[config.mk]
export PLATFORM = ihp-sg13g2
export DESIGN_NAME = sig_avg_sched
export DESIGN_NICKNAME = d
export VERILOG_FILES = /design/src/rtl/sig_avg_sched.sv
export SDC_FILE = /design/constraint.sdc
export NUM_CORES = 1
export LEC_CHECK = 0
export BUFFER_PORTS_ARGS = -buffer_cell sg13g2_buf_4
export CAP_MARGIN = 30
export CORE_UTILIZATION = 54
export DETAILED_ROUTE_END_ITERATION = 16
export PLACE_DENSITY = 0.79
export SLEW_MARGIN = 0
export SYNTH_ARGS = -nofsm -noshare
export SYNTH_HDL_FRONTEND = slang
export SYNTH_SLANG_ARGS = --single-unit
[constraint.sdc]
create_clock -name clk -period 2.9 [get_ports clk]
set_input_delay 0.725 -clock clk [delete_from_list [all_inputs] [get_ports clk]]
set_output_delay 0.725 -clock clk [all_outputs]
set_load 0.005 [all_outputs]
[src/rtl/sig_avg_sched.sv]
`default_nettype none
// ============================================================================
//  Module   : sig_avg_sched
//  Purpose  : Shares one block-averaging accumulator among NCH channels.
//             A round-robin arbiter admits one sample per cycle into the
//             granted channel's running sum. Every AVG_N samples the channel
//             emits floor(sum/AVG_N) with its index through a 1-deep buffer.
//  Ports    : clk        - system clock, rising edge
//             rst_n      - asynchronous active-low reset
//             in_valid   - per-channel sample valid        [NCH]
//             in_data    - channel i at [i*DATLEN +: DATLEN]
//             in_ready   - one-hot (or zero) per-channel accept
//             clear      - pulse: discard all partial sums and counts
//             out_valid  - average available
//             out_ready  - downstream accept
//             out_chan   - channel index of out_avg
//             out_avg    - block average
//             busy       - high while clearing channel storage
//  Revision : 1.0 - initial release
// ============================================================================
module sig_avg_sched #(
    parameter int NCH        = 4,
    parameter int DATLEN     = 12,
    parameter int AVG_N_LOG2 = 6,
    parameter int CH_W       = 2
) (
    input  logic                    clk,
    input  logic                    rst_n,
    input  logic [NCH-1:0]          in_valid,
    input  logic [NCH*DATLEN-1:0]   in_data,
    output logic [NCH-1:0]          in_ready,
    input  logic                    clear,
    output logic                    out_valid,
    input  logic                    out_ready,
    output logic [CH_W-1:0]         out_chan,
    output logic [DATLEN-1:0]       out_avg,
    output logic                    busy
);

    localparam int                    c_sum_w    = DATLEN + AVG_N_LOG2;
    localparam logic [0:0]            c_st_clear = 1'b0;
    localparam logic [0:0]            c_st_run   = 1'b1;
    localparam logic [CH_W-1:0]       c_last_ch  = CH_W'(NCH - 1);
    localparam logic [AVG_N_LOG2-1:0] c_cnt_last = '1;

    logic [0:0]            state_q, state_d;
    logic [CH_W-1:0]       clr_idx_q, clr_idx_d;
    logic [CH_W-1:0]       rr_ptr_q, rr_ptr_d;
    logic [c_sum_w-1:0]    sum_q [NCH];
    logic [AVG_N_LOG2-1:0] cnt_q [NCH];
    logic                  out_valid_q;
    logic [CH_W-1:0]       out_chan_q;
    logic [DATLEN-1:0]     out_avg_q;

    logic [NCH-1:0]        w_elig;
    logic                  w_grant_any;
    logic [CH_W-1:0]       w_grant_idx;
    logic [CH_W-1:0]       w_cand;
    logic                  w_accept;
    logic                  w_complete;
    logic [DATLEN-1:0]     w_sample;
    logic [c_sum_w-1:0]    w_sum_next;

    // A channel about to complete must not be admitted while the output
    // buffer is full and not draining this cycle; all other samples flow.
    always_comb begin
        for (int i = 0; i < NCH; i++) begin
            w_elig[i] = in_valid[i] &&
                        !((cnt_q[i] == c_cnt_last) && out_valid_q && !out_ready);
        end
    end

    // First eligible channel searching upward from rr_ptr with wrap.
    always_comb begin
        w_grant_any = 1'b0;
        w_grant_idx = '0;
        w_cand      = '0;
        for (int k = 0; k < NCH; k++) begin
            w_cand = CH_W'((int'(rr_ptr_q) + k) % NCH);
            if (!w_grant_any && w_elig[w_cand]) begin
                w_grant_any = 1'b1;
                w_grant_idx = w_cand;
            end
        end
    end

    // A clear pulse in RUN suppresses that cycle's grant.
    assign w_accept   = (state_q == c_st_run) && !clear && w_grant_any;
    assign w_sample   = in_data[w_grant_idx*DATLEN +: DATLEN];
    assign w_sum_next = sum_q[w_grant_idx] + c_sum_w'(w_sample);
    assign w_complete = w_accept && (cnt_q[w_grant_idx] == c_cnt_last);

    // FSM: state register
    always_ff @(posedge clk or negedge rst_n) begin
        if (!rst_n) begin
            state_q   <= c_st_clear;
            clr_idx_q <= '0;
        end else begin
            state_q   <= state_d;
            clr_idx_q <= clr_idx_d;
        end
    end

    // FSM: next state
    always_comb begin
        state_d   = state_q;
        clr_idx_d = clr_idx_q;
        case (state_q)
            c_st_clear: begin
                if (clear) begin
                    clr_idx_d = '0;
                end else if (clr_idx_q == c_last_ch) begin
                    state_d   = c_st_run;
                    clr_idx_d = '0;
                end else begin
                    clr_idx_d = clr_idx_q + 1'b1;
                end
            end
            c_st_run: begin
                if (clear) begin
                    state_d   = c_st_clear;
                    clr_idx_d = '0;
                end
            end
            default: begin
                state_d   = c_st_clear;
                clr_idx_d = '0;
            end
        endcase
    end

    // FSM: outputs
    always_comb begin
        in_ready = '0;
        if (w_accept) begin
            in_ready[w_grant_idx] = 1'b1;
        end
        busy = (state_q == c_st_clear);
    end

    always_comb begin
        rr_ptr_d = rr_ptr_q;
        if (w_accept) begin
            rr_ptr_d = (w_grant_idx == c_last_ch) ? '0 : w_grant_idx + 1'b1;
        end
    end

    // Accumulators and output buffer. The buffer is deliberately untouched
    // by the clearing sweep so a pending average survives a clear.
    always_ff @(posedge clk or negedge rst_n) begin
        if (!rst_n) begin
            rr_ptr_q    <= '0;
            out_valid_q <= 1'b0;
            out_chan_q  <= '0;
            out_avg_q   <= '0;
            for (int i = 0; i < NCH; i++) begin
                sum_q[i] <= '0;
                cnt_q[i] <= '0;
            end
        end else begin
            rr_ptr_q <= rr_ptr_d;
            if (state_q == c_st_clear) begin
                sum_q[clr_idx_q] <= '0;
                cnt_q[clr_idx_q] <= '0;
            end else if (w_accept) begin
                if (w_complete) begin
                    sum_q[w_grant_idx] <= '0;
                    cnt_q[w_grant_idx] <= '0;
                end else begin
                    sum_q[w_grant_idx] <= w_sum_next;
                    cnt_q[w_grant_idx] <= cnt_q[w_grant_idx] + 1'b1;
                end
            end
            // Load takes priority so drain+load yields back-to-back averages.
            if (w_complete) begin
                out_valid_q <= 1'b1;
                out_chan_q  <= w_grant_idx;
                out_avg_q   <= w_sum_next[c_sum_w-1:AVG_N_LOG2];
            end else if (out_ready) begin
                out_valid_q <= 1'b0;
            end
        end
    end

    assign out_valid = out_valid_q;
    assign out_chan  = out_chan_q;
    assign out_avg   = out_avg_q;

endmodule
`default_nettype wire

[ihp-sg13g2_excerpts/config.mk]
# From ihp-sg13g2/config.mk (excerpt)
# A value set with ?= is a default, which the design's own settings replace.
export DONT_USE_CELLS += \
sg13g2_lgcp_1 \
sg13g2_sighold \
sg13g2_slgcp_1 \
sg13g2_dfrbp_2
export IO_PLACER_V ?= Metal2
export IO_PLACER_H ?= Metal3
export CORE_MARGIN ?= 17.5
export PLACE_DENSITY ?= 0.65
export MIN_ROUTING_LAYER    ?= Metal2
export MAX_ROUTING_LAYER    ?= Metal5
[ihp-sg13g2_excerpts/tech.lef]
# From ihp-sg13g2/lef/sg13g2_tech.lef (excerpt)
LAYER Metal1
  TYPE ROUTING ;
  DIRECTION HORIZONTAL ;
  PITCH 0.42 ;
  WIDTH 0.16 ;
END Metal1
LAYER Metal2
  TYPE ROUTING ;
  DIRECTION VERTICAL ;
  PITCH 0.48 ;
  WIDTH 0.20 ;
END Metal2
LAYER Metal3
  TYPE ROUTING ;
  DIRECTION HORIZONTAL ;
  PITCH 0.42 ;
  WIDTH 0.20 ;
END Metal3
LAYER Metal4
  TYPE ROUTING ;
  DIRECTION VERTICAL ;
  PITCH 0.48 ;
  WIDTH 0.20 ;
END Metal4
LAYER Metal5
  TYPE ROUTING ;
  DIRECTION HORIZONTAL ;
  PITCH 0.42 ;
  WIDTH 0.20 ;
END Metal5
# From ihp-sg13g2/lef/sg13g2_stdcell.lef (excerpt)
SITE CoreSite
  CLASS CORE ;
  SIZE 0.48 BY 3.78 ;
END CoreSite
[ihp-sg13g2_excerpts/setRC.tcl]
# From ihp-sg13g2/setRC.tcl (excerpt)
# Resistance in kohm and capacitance in pF, per um of wire. Final timing uses extracted values instead.
set_layer_rc -layer Metal2 -resistance 2.53519E-03 -capacitance 1.69121E-04
set_layer_rc -layer Metal3 -resistance 1.54329E-03 -capacitance 1.82832E-04
set_layer_rc -layer Metal4 -resistance 6.31424E-04 -capacitance 1.66454E-04
set_layer_rc -layer Metal5 -resistance 6.84051E-04 -capacitance 8.57431E-05
set_wire_rc -signal -resistance 2.07259E-03 -capacitance 1.73072E-04
set_wire_rc -clock -resistance 2.48603E-03 -capacitance 1.44812E-04
[ihp-sg13g2_excerpts/cells.lib]
/* An excerpt, not the whole library; the values are those that the flow read. Cells: for some kinds
   of gate, the type with the most total area after synthesis of the first run. Some cells of the
   worst setup path after layout of the first run are included. Delay tables are given for some arcs
   of that path. Where several tables fit an arc's edges, the slowest sets its delay; tables that
   set no delay on this path are left out. Everything else is left out. */
/* ihp-sg13g2/lib/sg13g2_stdcell_typ_1p20V_25C.lib */
library (sg13g2_stdcell_typ_1p20V_25C) {
  delay_model : table_lookup;
  capacitive_load_unit (1,pf);
  leakage_power_unit : "1pW";
  time_unit : "1ns";
  voltage_unit : "1V";
  nom_temperature : 25;
  nom_voltage : 1.2;
  operating_conditions (sg13g2_stdcell_typ_1p20V_25C) {
    process : 1;
    temperature : 25;
    voltage : 1.2;
  }
  lu_table_template (TIMING_DELAY_7x7ds1) {
    variable_1 : input_net_transition;
    variable_2 : total_output_net_capacitance;
  }
  cell (sg13g2_a221oi_1) {
    area : 14.5152;
    pin (Y) {
      direction : "output";
      function : "!((A1*A2)+(B1*B2)+C1)";
      timing () {
        related_pin : "B2";
        timing_sense : negative_unate;
        timing_type : combinational;
        when : "(A1 * !A2 * B1 * !C1)";
        cell_fall (TIMING_DELAY_7x7ds1) {
          index_1 ("0.0186, 0.0966, 0.174, 0.3294, 0.6408, 1.263, 2.5074");
          index_2 ("0.001, 0.0234, 0.039, 0.0648, 0.108, 0.18, 0.3");
          values ( \
            "0.0498867, 0.144557, 0.208951, 0.315094, 0.492748, 0.787983, 1.27972", \
            "0.0800068, 0.18212, 0.247017, 0.353326, 0.530963, 0.826473, 1.31815", \
            "0.100425, 0.214726, 0.282057, 0.389489, 0.567224, 0.862767, 1.35506", \
            "0.129374, 0.268733, 0.343758, 0.457696, 0.638548, 0.934714, 1.42675", \
            "0.1694, 0.353987, 0.444873, 0.575019, 0.771857, 1.07811, 1.5724", \
            "0.220905, 0.479876, 0.597688, 0.762222, 0.994104, 1.3355, 1.85523", \
            "0.286116, 0.650508, 0.818112, 1.03769, 1.33628, 1.75066, 2.34459" \
          );
        }
      }
    }
    pin (A1) {
      direction : "input";
      capacitance : 0.00296655;
    }
    pin (A2) {
      direction : "input";
      capacitance : 0.00300247;
    }
    pin (B1) {
      direction : "input";
      capacitance : 0.00292453;
    }
    pin (B2) {
      direction : "input";
      capacitance : 0.00302059;
    }
    pin (C1) {
      direction : "input";
      capacitance : 0.0028559;
    }
  }
  cell (sg13g2_buf_4) {
    area : 14.5152;
    pin (X) {
      direction : "output";
      function : "A";
      timing () {
        related_pin : "A";
        timing_sense : positive_unate;
        timing_type : combinational;
        cell_rise (TIMING_DELAY_7x7ds1) {
          index_1 ("0.0186, 0.0966, 0.174, 0.3294, 0.6408, 1.263, 2.5074");
          index_2 ("0.001, 0.0936, 0.156, 0.2592, 0.432, 0.72, 1.2");
          values ( \
            "0.0708627, 0.146472, 0.190494, 0.262318, 0.382614, 0.582578, 0.915767", \
            "0.112562, 0.189354, 0.233147, 0.305124, 0.425221, 0.625319, 0.958699", \
            "0.142069, 0.221334, 0.264958, 0.336668, 0.456993, 0.657009, 0.989728", \
            "0.186016, 0.270647, 0.313167, 0.384914, 0.504516, 0.704125, 1.03711", \
            "0.250398, 0.343617, 0.387176, 0.458528, 0.576566, 0.774763, 1.10751", \
            "0.343592, 0.452729, 0.497676, 0.567669, 0.685707, 0.882699, 1.21466", \
            "0.476174, 0.609273, 0.659483, 0.731131, 0.84833, 1.04444, 1.3752" \
          );
        }
      }
    }
    pin (A) {
      direction : "input";
      capacitance : 0.00370215;
    }
  }
  cell (sg13g2_dfrbpq_1) {
    area : 48.9888;
    cell_leakage_power : 510.516;
    pin (Q) {
      direction : "output";
      function : "IQ";
    }
    pin (CLK) {
      direction : "input";
      capacitance : 0.00276968;
    }
    pin (D) {
      direction : "input";
      capacitance : 0.00141962;
    }
    pin (RESET_B) {
      direction : "input";
      capacitance : 0.00508666;
    }
    ff (IQ,IQN) {
      clear : "RESET_B'";
      clocked_on : "CLK";
      next_state : "D";
    }
  }
  cell (sg13g2_mux4_1) {
    area : 38.1024;
    cell_leakage_power : 464.975;
    pin (X) {
      direction : "output";
      function : "(A0*(!S0*!S1))+(A1*(S0*!S1))+(A2*(!S0*S1))+(A3*(S0*S1))";
    }
    pin (A0) {
      direction : "input";
      capacitance : 0.0027824;
    }
    pin (A1) {
      direction : "input";
      capacitance : 0.00275974;
    }
    pin (A2) {
      direction : "input";
      capacitance : 0.00278105;
    }
    pin (A3) {
      direction : "input";
      capacitance : 0.00284281;
    }
    pin (S0) {
      direction : "input";
      capacitance : 0.00824878;
    }
    pin (S1) {
      direction : "input";
      capacitance : 0.00501805;
    }
  }
  cell (sg13g2_o21ai_1) {
    area : 9.072;
    cell_leakage_power : 126.64;
    pin (Y) {
      direction : "output";
      function : "!((A1+A2)*B1)";
    }
    pin (A1) {
      direction : "input";
      capacitance : 0.00337155;
    }
    pin (A2) {
      direction : "input";
      capacitance : 0.0033406;
    }
    pin (B1) {
      direction : "input";
      capacitance : 0.00320963;
    }
  }
}
**After elaboration in Yosys (flattened, before gate mapping)**

Cells that the tools add are included.

- Flip-flop bits (word level): 116
- Output and inout port bits: 20
- Word-level logic and storage cells: 136

- Equality and inequality tests: 9
- Multiply operators: 1
- Shifts and indexed selects: 1
- Reduce and logical (&&, ||, !) cells: 31
- $add $sub $neg: 7
- Magnitude comparators: 10
- Bitwise logic cells: 11
- Multiplexer cells: 52

Operator list:

| kind | count |
|---|---|
| 72-bit two-way mux | 3 |
| 72-bit bitwise AND | 2 |
| 72-bit inverter | 2 |
| 72-bit bitwise mux | 1 |
| 18-bit demux with 2-bit select | 2 |
| 18-bit two-way mux | 4 |
| 24-bit two-way mux | 3 |
| 24-bit bitwise AND | 2 |
| 24-bit inverter | 2 |
| 48-bit by 7-bit indexed part select with 12-bit output | 1 |
| 18-bit binary-select mux with 2-bit select | 1 |
| 6-bit == test, second input constant | 5 |
| 24-bit bitwise mux | 1 |
| 6-bit demux with 2-bit select | 2 |
| 6-bit two-way mux | 4 |
| 1-bit logical AND | 21 |
| 18-bit by 12-bit adder with 18-bit output | 1 |
| 2-bit two-way mux | 8 |
| 2-bit by 3-bit < comparator with 1-bit output, second input constant | 5 |
| 1-bit two-way mux | 14 |
| 6-bit binary-select mux with 2-bit select | 1 |
| 1-bit zero test | 9 |
| 1-bit binary-select mux with 2-bit select | 4 |
| 2-bit by 1-bit adder with 2-bit output, second input constant | 3 |
| other kinds (16) | 21 |

**Longest topological paths before layout**

Gate-level depths: netlist of the first run.

- Word-level depth: 27
- Gate-level depth with buffers: 20

**Worst setup path after synthesis of the first run**

No wires, ideal clock.

- Path kind: input port to flip-flop
- Start: input out_ready
- End: register sum_q[17] (netlist name)
- Data arrival time: 2935 ps
- Buffers on the path: 4
- Cell stages on the path: 18
- Setup time: 128 ps
- Required time: 2772 ps
- Slack: -162 ps
- Cells stage by stage: nor2b_2 nand4_1 a22oi_1 o21ai_1 a22oi_1 buf_4 buf_16 mux4_1 o21ai_1 a221oi_1 a21o_1 buf_2 a221oi_1 buf_2 nand3_1 a21oi_2 xnor2_1 o21ai_1

- Cells in the longest elaborated chain, start to end: 26

Ends and longest elaborated chain:

| what | RTL line | text |
|---|---|---|
| start, declared | 34 | `input logic out_ready,` |
| 1-bit zero test * | 69 | `!((cnt_q[i] == c_cnt_last) && out_valid_q && !out_ready);` |
| branches (longest 25 deep; another with 1-bit binary-select mux with 2-bit select) | n/a |  |
| end signal, assigned by index | 170 | `sum_q[w_grant_idx] <= w_sum_next;` |
| end, declared | 49 | `logic [c_sum_w-1:0] sum_q [NCH];` |

Mark *: on every way between the ends. The select of a mux whose other input is x is not followed.
A chain may end at the register's enable or synchronous reset.

**Worst setup path in the final report of the first run**

- Start: input out_ready
- End: register sum_q[33] (netlist name)

Same word-level chain as after synthesis.

**The excerpt's cells in the synthesized netlist of the first run**

Instances and area:

| cell | count | area (um2) |
|---|---|---|
| dfrbpq_1 | 116 | 5682.7 |
| mux4_1 | 38 | 1447.9 |
| o21ai_1 | 121 | 1097.7 |
| buf_4 | 5 | 72.6 |
| a221oi_1 | 2 | 29.0 |
| other types (31) | 410 | 3789.9 |
| total | 692 | 12119.8 |

**Worst setup path after layout of the first run, arc by arc**

Extracted parasitics: loads include the wires, and delays are computed at the effective capacitance, not at the whole load.

- Path kind: input port to flip-flop
- Input arrival: 0.7250 ns

Arc by arc:

| cell | arc | edge in and out | input wire delay (ns) | slew at the input (ns) | fanout | load (pF) | cell delay (ns) | arrival at the output (ns) |
|---|---|---|---|---|---|---|---|---|
| buf_16 | A->X | fall->fall | 0.0003 | 0.0005 | 1 | 0.0065 | 0.0555 | 0.7808 |
| nor2b_2 | A->Y | fall->rise | 0.0000 | 0.0167 | 4 | 0.0161 | 0.0748 | 0.8556 |
| nand4_1 | A->Y | rise->fall | 0.0003 | 0.0817 | 1 | 0.0083 | 0.1382 | 0.9941 |
| buf_2 | A->X | fall->fall | 0.0001 | 0.1284 | 3 | 0.0160 | 0.1277 | 1.1220 |
| and2_1 | A->X | fall->fall | 0.0002 | 0.0394 | 1 | 0.0084 | 0.0840 | 1.2062 |
| o21ai_1 | A2->Y | fall->rise | 0.0001 | 0.0364 | 1 | 0.0058 | 0.0994 | 1.3057 |
| and4_2 | B->X | rise->rise | 0.0001 | 0.0958 | 5 | 0.0418 | 0.2742 | 1.5800 |
| buf_2 | A->X | rise->rise | 0.0010 | 0.1210 | 2 | 0.0288 | 0.1441 | 1.7250 |
| mux4_1 | S0->X | rise->fall | 0.0011 | 0.0702 | 5 | 0.0226 | 0.2986 | 2.0248 |
| a22oi_1 | B2->Y | fall->rise | 0.0003 | 0.1012 | 2 | 0.0077 | 0.1197 | 2.1448 |
| buf_1 | A->X | rise->rise | 0.0001 | 0.1059 | 1 | 0.0075 | 0.1046 | 2.2494 |
| nand3_1 | B->Y | rise->fall | 0.0001 | 0.0417 | 2 | 0.0140 | 0.1407 | 2.3902 |
| nor2_1 | A->Y | fall->rise | 0.0004 | 0.1357 | 1 | 0.0069 | 0.1104 | 2.5009 |
| a221oi_1 | B2->Y | rise->fall | 0.0001 | 0.0832 | 1 | 0.0032 | 0.0845 | 2.5855 |
| buf_2 | A->X | fall->fall | 0.0000 | 0.0691 | 4 | 0.0367 | 0.1324 | 2.7180 |
| nand3_1 | A->Y | fall->rise | 0.0012 | 0.0692 | 1 | 0.0066 | 0.0598 | 2.7790 |
| buf_4 | A->X | rise->rise | 0.0001 | 0.0521 | 3 | 0.0231 | 0.1069 | 2.8860 |
| nand2_2 | B->Y | rise->fall | 0.0002 | 0.0399 | 2 | 0.0182 | 0.0787 | 2.9648 |
| buf_8 | A->X | fall->fall | 0.0001 | 0.0922 | 3 | 0.0177 | 0.1040 | 3.0690 |
| and4_1 | C->X | fall->fall | 0.0003 | 0.0245 | 1 | 0.0040 | 0.0837 | 3.1530 |
| or4_1 | B->X | fall->fall | 0.0000 | 0.0268 | 1 | 0.0031 | 0.1921 | 3.3451 |

- Data arrival time: 3.3451 ns
- Required time: 3.1504 ns
- Slack: -0.1947 ns

==> qor.txt, run 1 <==
Row count -> 39
Inst Count DP -> 901
Initial core utilization -> 0.551
Maximum clock path buffer count -> 3
Vias/cell -> 6.59
Gpl congestion -> 0.504
Mapped Area -> 12100 µm²
Chip width -> 185 µm
Maximum VDD drop -> 8.87 mV
Pwr Total -> 0.00636 W
Commonest non-fill, non-tap cell in the layout -> buf_1
Yosys top cell area share -> 0.469
Initial antenna violation count -> 0
Slowest library cell on the worst path -> mux4_1
Largest fanout on the critical path -> 5
Setup TNS -> -6.74 ns
Netlist cell types -> 36
Avg Inst Size Synth -> 17.5 µm²
Slew @ Worst Pin -> 0.343 ns
Failing checks -> max-fanout violations, negative setup slack
N_taps -> 0
Synthesized net count -> 748
Non-filler cells, final -> 1005
Hold Path Class -> reg2reg
TritonCTS Buffers -> 49
Final net count -> 1051
Static Leakage -> 505 nW
Critical path cell sequence -> buf_16, nor2b_2, nand4_1, buf_2, and2_1, o21ai_1, and4_2, buf_2, mux4_1, a22oi_1, buf_1, nand3_1, nor2_1, a221oi_1, buf_2, nand3_1, buf_4, nand2_2, buf_8, and4_1, or4_1
First drt pass iteration count -> 5
MaxCap Viol Count -> 0
Commonest cells after routing, fill and taps aside -> 148 x buf_1, 125 x nand2_1, 121 x o21ai_1, 116 x dfrbpq_1, 83 x buf_4
Clock Skews -> 0.00710 ns
Slew Limit Fails -> 0
Vias in the first global route -> 6408
Seq. cell area -> 5680 µm²
Crit path largest cell delay -> 0.30 ns
Die area -> 34200 µm²
Gr ovfl total -> 0
Setup crit start kind -> primary input
WS Path Type -> in2reg
Relative slew slack -> 0.863
Final Setup Violations -> 66
Crit path DAT -> 3.35 ns
Clock transition at path regs -> 0.03 ns
Drt total wl -> 29.2 mm
Final period util -> 1.07
Core ar. -> 22000 µm²
Via Count -> 6619
Max Freq -> 323 MHz
Multi-input gate area -> 5720 µm²
First-pass GRT wire length -> 44.9 mm
Max-fanout violation count -> 1
CP endpoint kind -> flip-flop
Average routed wire per standard cell -> 29.0 µm
DRT antenna net count -> 0
Register area share after synthesis -> 0.469
Initial DRC count -> 603
Pre-CTS setup slack -> -0.727 ns
Ports -> 76
Synth top area cells -> dfrbpq_1 47%, mux4_1 12%, o21ai_1 9.1%, nand2_1 7.7%, xnor2_1 3.5%
Synth warnings -> 1
Endpoints failing hold -> 0
Post-layout min period -> 3.09 ns
Area growth, synth to finish -> 35.2%
Power Density -> 388 nW/µm²
Share of layout cells above drive strength 1 -> 0.222
HPWL Detailed -> 20.7 mm
Fill cells -> 860
Drt drc -> 0
Clock sink count -> 116
Pin count of the biggest net entering global routing -> 17
Post-route setup slack -> -0.195 ns
H-tree depth -> 5
Largest area contributor in the netlist -> dfrbpq_1
CTS tree -> built
Status -> finished, violations left
I/O Buffers -> 75
Total track usage -> 0.114
Unrepaired setup endpoints after global routing -> yes
Worst-Skew Late Latency -> 0.37 ns
Dominant synthesized flop cell -> dfrbpq_1
CTS Hold Bufs -> 0
Syn Inst Count -> 692
Flops & latches, synth -> 116
Root buffer cell -> buf_8
DIE HEIGHT -> 185 µm
Number of diodes -> 0
Fin util -> 0.745
Critical Path RT -> 3.15 ns
Most frequent CP cell -> buf_2
[final timing paths]
kind,startpoint,endpoint,slack (ns),cells past startpoint
min reg2reg,sum_q[55]$_DFFE_PN0P_,sum_q[55]$_DFFE_PN0P_,0.28,2
min,sum_q[55]$_DFFE_PN0P_,sum_q[55]$_DFFE_PN0P_,0.28,2
max reg2reg,cnt_q[11]$_DFFE_PN0P_,sum_q[33]$_DFFE_PN0P_,-0.09,20
max in group asynchronous,rst_n,cnt_q[1]$_DFFE_PN0P_,1.60,4
max,out_ready,sum_q[33]$_DFFE_PN0P_,-0.19,21
min in group asynchronous,rst_n,out_avg[7]$_DFFE_PN0P_,0.56,1
[critical path, delay by kind of cell]
family / cells / cell delay (ns)
and+or+nand+nor: 10 / 1.22
AOI/OAI and AO/OA: 3 / 0.30
buffers and inverters: 7 / 0.77
muxes: 1 / 0.30
[synthesized netlist by cell type, types with 6 or more instances]
master,instances
o21ai_1,121
a21oi_1,18
nand2b_1,8
a21o_1,10
a22oi_1,11
dfrbpq_1,116
and4_1,6
nor2_1,23
buf_2,11
buf_1,24
nand2_1,128
nor2b_1,6
inv_1,46
mux4_1,38
xnor2_1,29
nand3_1,14
and2_1,19
nor3_1,11
nand4_1,9
[kinds of logic (layout without fill, tap and decap cells)]
kind of cell | count (synthesis) | count (layout) | share of synthesized area
AO/OA/AOI/OAI | 166 | 166 | 0.132
XOR/XNOR | 33 | 33 | 0.0395
buffers and inverters | 91 | 404 | 0.0644
flip-flops | 116 | 116 | 0.469
multiplexers | 41 | 41 | 0.124
AND/OR/NAND/NOR | 245 | 245 | 0.172
[per-stage QoR]
step | hold WS (ns) | instance area, µm²
floorplan | 0.262 | 12100
global placement | 0.271 | 14200
detailed placement | 0.275 | 14200
CTS | 0.282 | 16100
global route | 0.298 | 16400
finish | 0.282 | 16400
[metal layers]
metal   up-vias  wire length, µm  track usage
Metal1     3158                -            -
Metal2     3113            15400        0.312
Metal3      345            11500        0.159
Metal4        3             2240      0.00421
Metal5        -               17            0
[state kept, by name (all words and copies together) (netlist names)]
signal	count
out_chan	2
sum_q	72
out_avg	12
out_valid	1
cnt_q	24
rr_ptr_q	2
state_q	1
clr_idx_q	2
[power by group]
part           switching, W  total [W]  internal [W]
clock network      0.000667    0.00231       0.00164
registers         0.0000597    0.00240       0.00234
logic              0.000768    0.00165      0.000885
[timing repair]
item | 4_1_cts | 5_1_grt
setup endpoints to repair | 72 | 77
gates resized for setup | 22 | 23
pin swaps | 42 | 50
setup buffers | 21 | 28
hold endpoints to repair | 0 | 0
[area by class of cell]
type                       instances  share of cell area
sequential                       116               0.347
clock inverter                    12             0.00399
timing repair buffer             297               0.193
multi-input combinational        485               0.349
clock buffer                      49              0.0918
inverter                          46              0.0154
No activity file was read; power rests on OpenSTA's default activity.
==> inputs of run 2 (changes only) <==
--- a/config.mk
+++ b/config.mk
@@ -10,6 +10,7 @@
 export CORE_UTILIZATION = 54
 export DETAILED_ROUTE_END_ITERATION = 16
 export PLACE_DENSITY = 0.79
+export SETUP_SLACK_MARGIN = 0.4
 export SLEW_MARGIN = 0
 export SYNTH_ARGS = -nofsm -noshare
 export SYNTH_HDL_FRONTEND = slang
==> qor.txt, run 2 (synthesis results as in run 1) <==
Crit path largest cell delay -> 0.23 ns
Drt total wl -> 41.9 mm
HPWL Detailed -> 20.8 mm
Vias in the first global route -> 7008
Initial DRC count -> 1021
Placed cell areas -> 14400 µm²
Hold Startpoint -> sum_q[20]$_DFFE_PN0P_
Initial antenna violation count -> 0
Final net count -> 1124
Max Freq -> 295 MHz
Final Setup Violations -> 99
Ports -> 76
Path depth of the worst reg2reg path -> 23
Hold Path Class -> reg2reg
First drt pass iteration count -> 5
Via Count -> 8179
TritonCTS Buffers -> 49
Crit path DAT -> 3.62 ns
Slowest library cell on the worst path -> mux4_1
Net Switching -> 0.00180 W
Failing checks -> max-fanout violations, negative setup slack
Worst r2r dst -> sum_q[15]$_DFFE_PN0P_
Average routed wire per standard cell -> 38.8 µm
Endpoints failing hold -> 0
R2r setup slk -> -0.41 ns
Clock Skews -> 0.0138 ns
Post-route setup slack -> -0.487 ns
Commonest cells after routing, fill and taps aside -> 172 x buf_1, 121 x o21ai_1, 116 x dfrbpq_1, 113 x nand2_1, 83 x buf_8
Die area -> 34200 µm²
CTS Hold Bufs -> 0
Setup crit start kind -> primary input
Power Density -> 385 nW/µm²
Area growth, synth to finish -> 47.8%
Slew Limit Fails -> 0
Clock sink count -> 116
Gpl congestion -> 0.477
Worst-Skew Late Latency -> 0.38 ns
Critical Path RT -> 3.13 ns
Core ar. -> 22000 µm²
Final Cell Area -> 17900 µm²
Largest reg by FF count -> sum_q
Switching share of power -> 0.260
Static Leakage -> 470 nW
Power share of the clock group -> 0.347
Total track usage -> 0.135
Post-layout min period -> 3.39 ns
H-tree depth -> 5
Gr ovfl total -> 0
I/O Buffers -> 75
Share of layout cells above drive strength 1 -> 0.287
N_taps -> 0
Hold WS -> 0.285 ns
Relative slew slack -> 0.874
Drt drc -> 0
Row count -> 39
Reg power frac -> 0.350
Largest register FFs -> 72
Largest fanout on the critical path -> 4
Chip width -> 185 µm
Maximum clock path buffer count -> 3
Number of diodes -> 0
Combinational share of power -> 0.303
Final period util -> 1.17
Max-fanout violation count -> 1
Commonest non-fill, non-tap cell in the layout -> buf_1
Initial core utilization -> 0.551
Pin count of the biggest net entering global routing -> 17
Pre-CTS setup slack -> -0.473 ns
WHS Path Cells -> 2
Vias/cell -> 7.59
Int Power -> 0.00510 W
Slew @ Worst Pin -> 0.316 ns
Maximum VDD drop -> 12.9 mV
CP endpoint kind -> flip-flop
Fill cells -> 655
Hold Crit Endpoint -> sum_q[20]$_DFFE_PN0P_
CTS tree -> built
DRT antenna net count -> 0
WS Path Type -> in2reg
Clock transition at path regs -> 0.03 ns
Unrepaired setup endpoints after global routing -> yes
Root buffer cell -> buf_8
First-pass GRT wire length -> 52.3 mm
DIE HEIGHT -> 185 µm
Reg-to-Reg Start -> cnt_q[17]$_DFFE_PN0P_
MaxCap Viol Count -> 0
Status -> finished, violations left
[run 2: cell count changes in the layout (fill, tap and decap cells not counted), moves of 6 or more]
cell     before  now
a21oi_2       8   14
buf_8        50   83
nor2_2        0    9
nand2_1     125  113
nor2_1       23   14
nand2_2       5   17
buf_1       148  172
a21oi_1      14    8
buf_16       17   25
buf_2        48   60
[run 2: critical path: cells and delay by family]
kind                   cells  cell delay (ns)
XOR/XNOR                   1             0.10
AO/OA/AOI/OAI              3             0.47
AND/OR/NAND/NOR            6             0.73
multiplexers               1             0.23
buffers and inverters     14             1.35
[run 2: through the flow]
step,utilization,TNS [ns],std cells,total power [W]
after floorplan,-,-0.826,692,0.00353
after global placement,0.654,-17.76,904,0.00387
after detailed placement,0.654,-28.61,904,0.00393
after CTS,0.774,-0.233,1025,0.00648
after global routing,0.814,-38.05,1078,0.00706
final,0.814,-26.67,1078,0.00690
[run 2: worst max path at each step]
stage | start | to | slack (ns) | cells after the start
2_1_floorplan | out_ready | out_avg[10]$_DFFE_PN0P_ | -0.06 | 18
3_3_place_gp | out_ready | out_avg[11]$_DFFE_PN0P_ | -0.36 | 20
3_5_place_dp | out_ready | sum_q[15]$_DFFE_PN0P_ | -0.47 | 20
4_1_cts | out_ready | sum_q[53]$_DFFE_PN0P_ | -0.03 | 20
5_1_grt | out_ready | sum_q[11]$_DFFE_PN0P_ | -0.63 | 21
6_report | out_ready | sum_q[15]$_DFFE_PN0P_ | -0.49 | 25
[run 2: power by group through the flow]
stage | Sequential, W | Combinational (W) | Clock (W)
after CTS | 0.00240 | 0.00178 | 0.00230
after floorplan | 0.00239 | 0.00114 | 0
after global routing | 0.00243 | 0.00217 | 0.00246
after global placement | 0.00241 | 0.00147 | 0
final | 0.00242 | 0.00209 | 0.00239
after detailed placement | 0.00241 | 0.00152 | 0
[run 2: routing by layer]
metal | wire [µm] | GRT usage
Metal5 | 232 | 0
Metal4 | 7440 | 0.0225
Metal3 | 14800 | 0.176
Metal2 | 19400 | 0.366
[run 2: area by class of cell]
class                      instances  area [µm²]  area share
multi-input combinational        485        5860       0.327
inverter                          46         278      0.0155
sequential                       116        5680       0.317
timing repair buffer             370        4530       0.253
clock inverter                    12        65.3     0.00365
clock buffer                      49        1500      0.0840
[run 2: timing repair]
item / in CTS / in global routing
gates resized for setup: 81 / 83
setup buffers: 60 / 53
pin swaps: 57 / 53
setup endpoints to repair: 105 / 117
cloned: 0 / 0
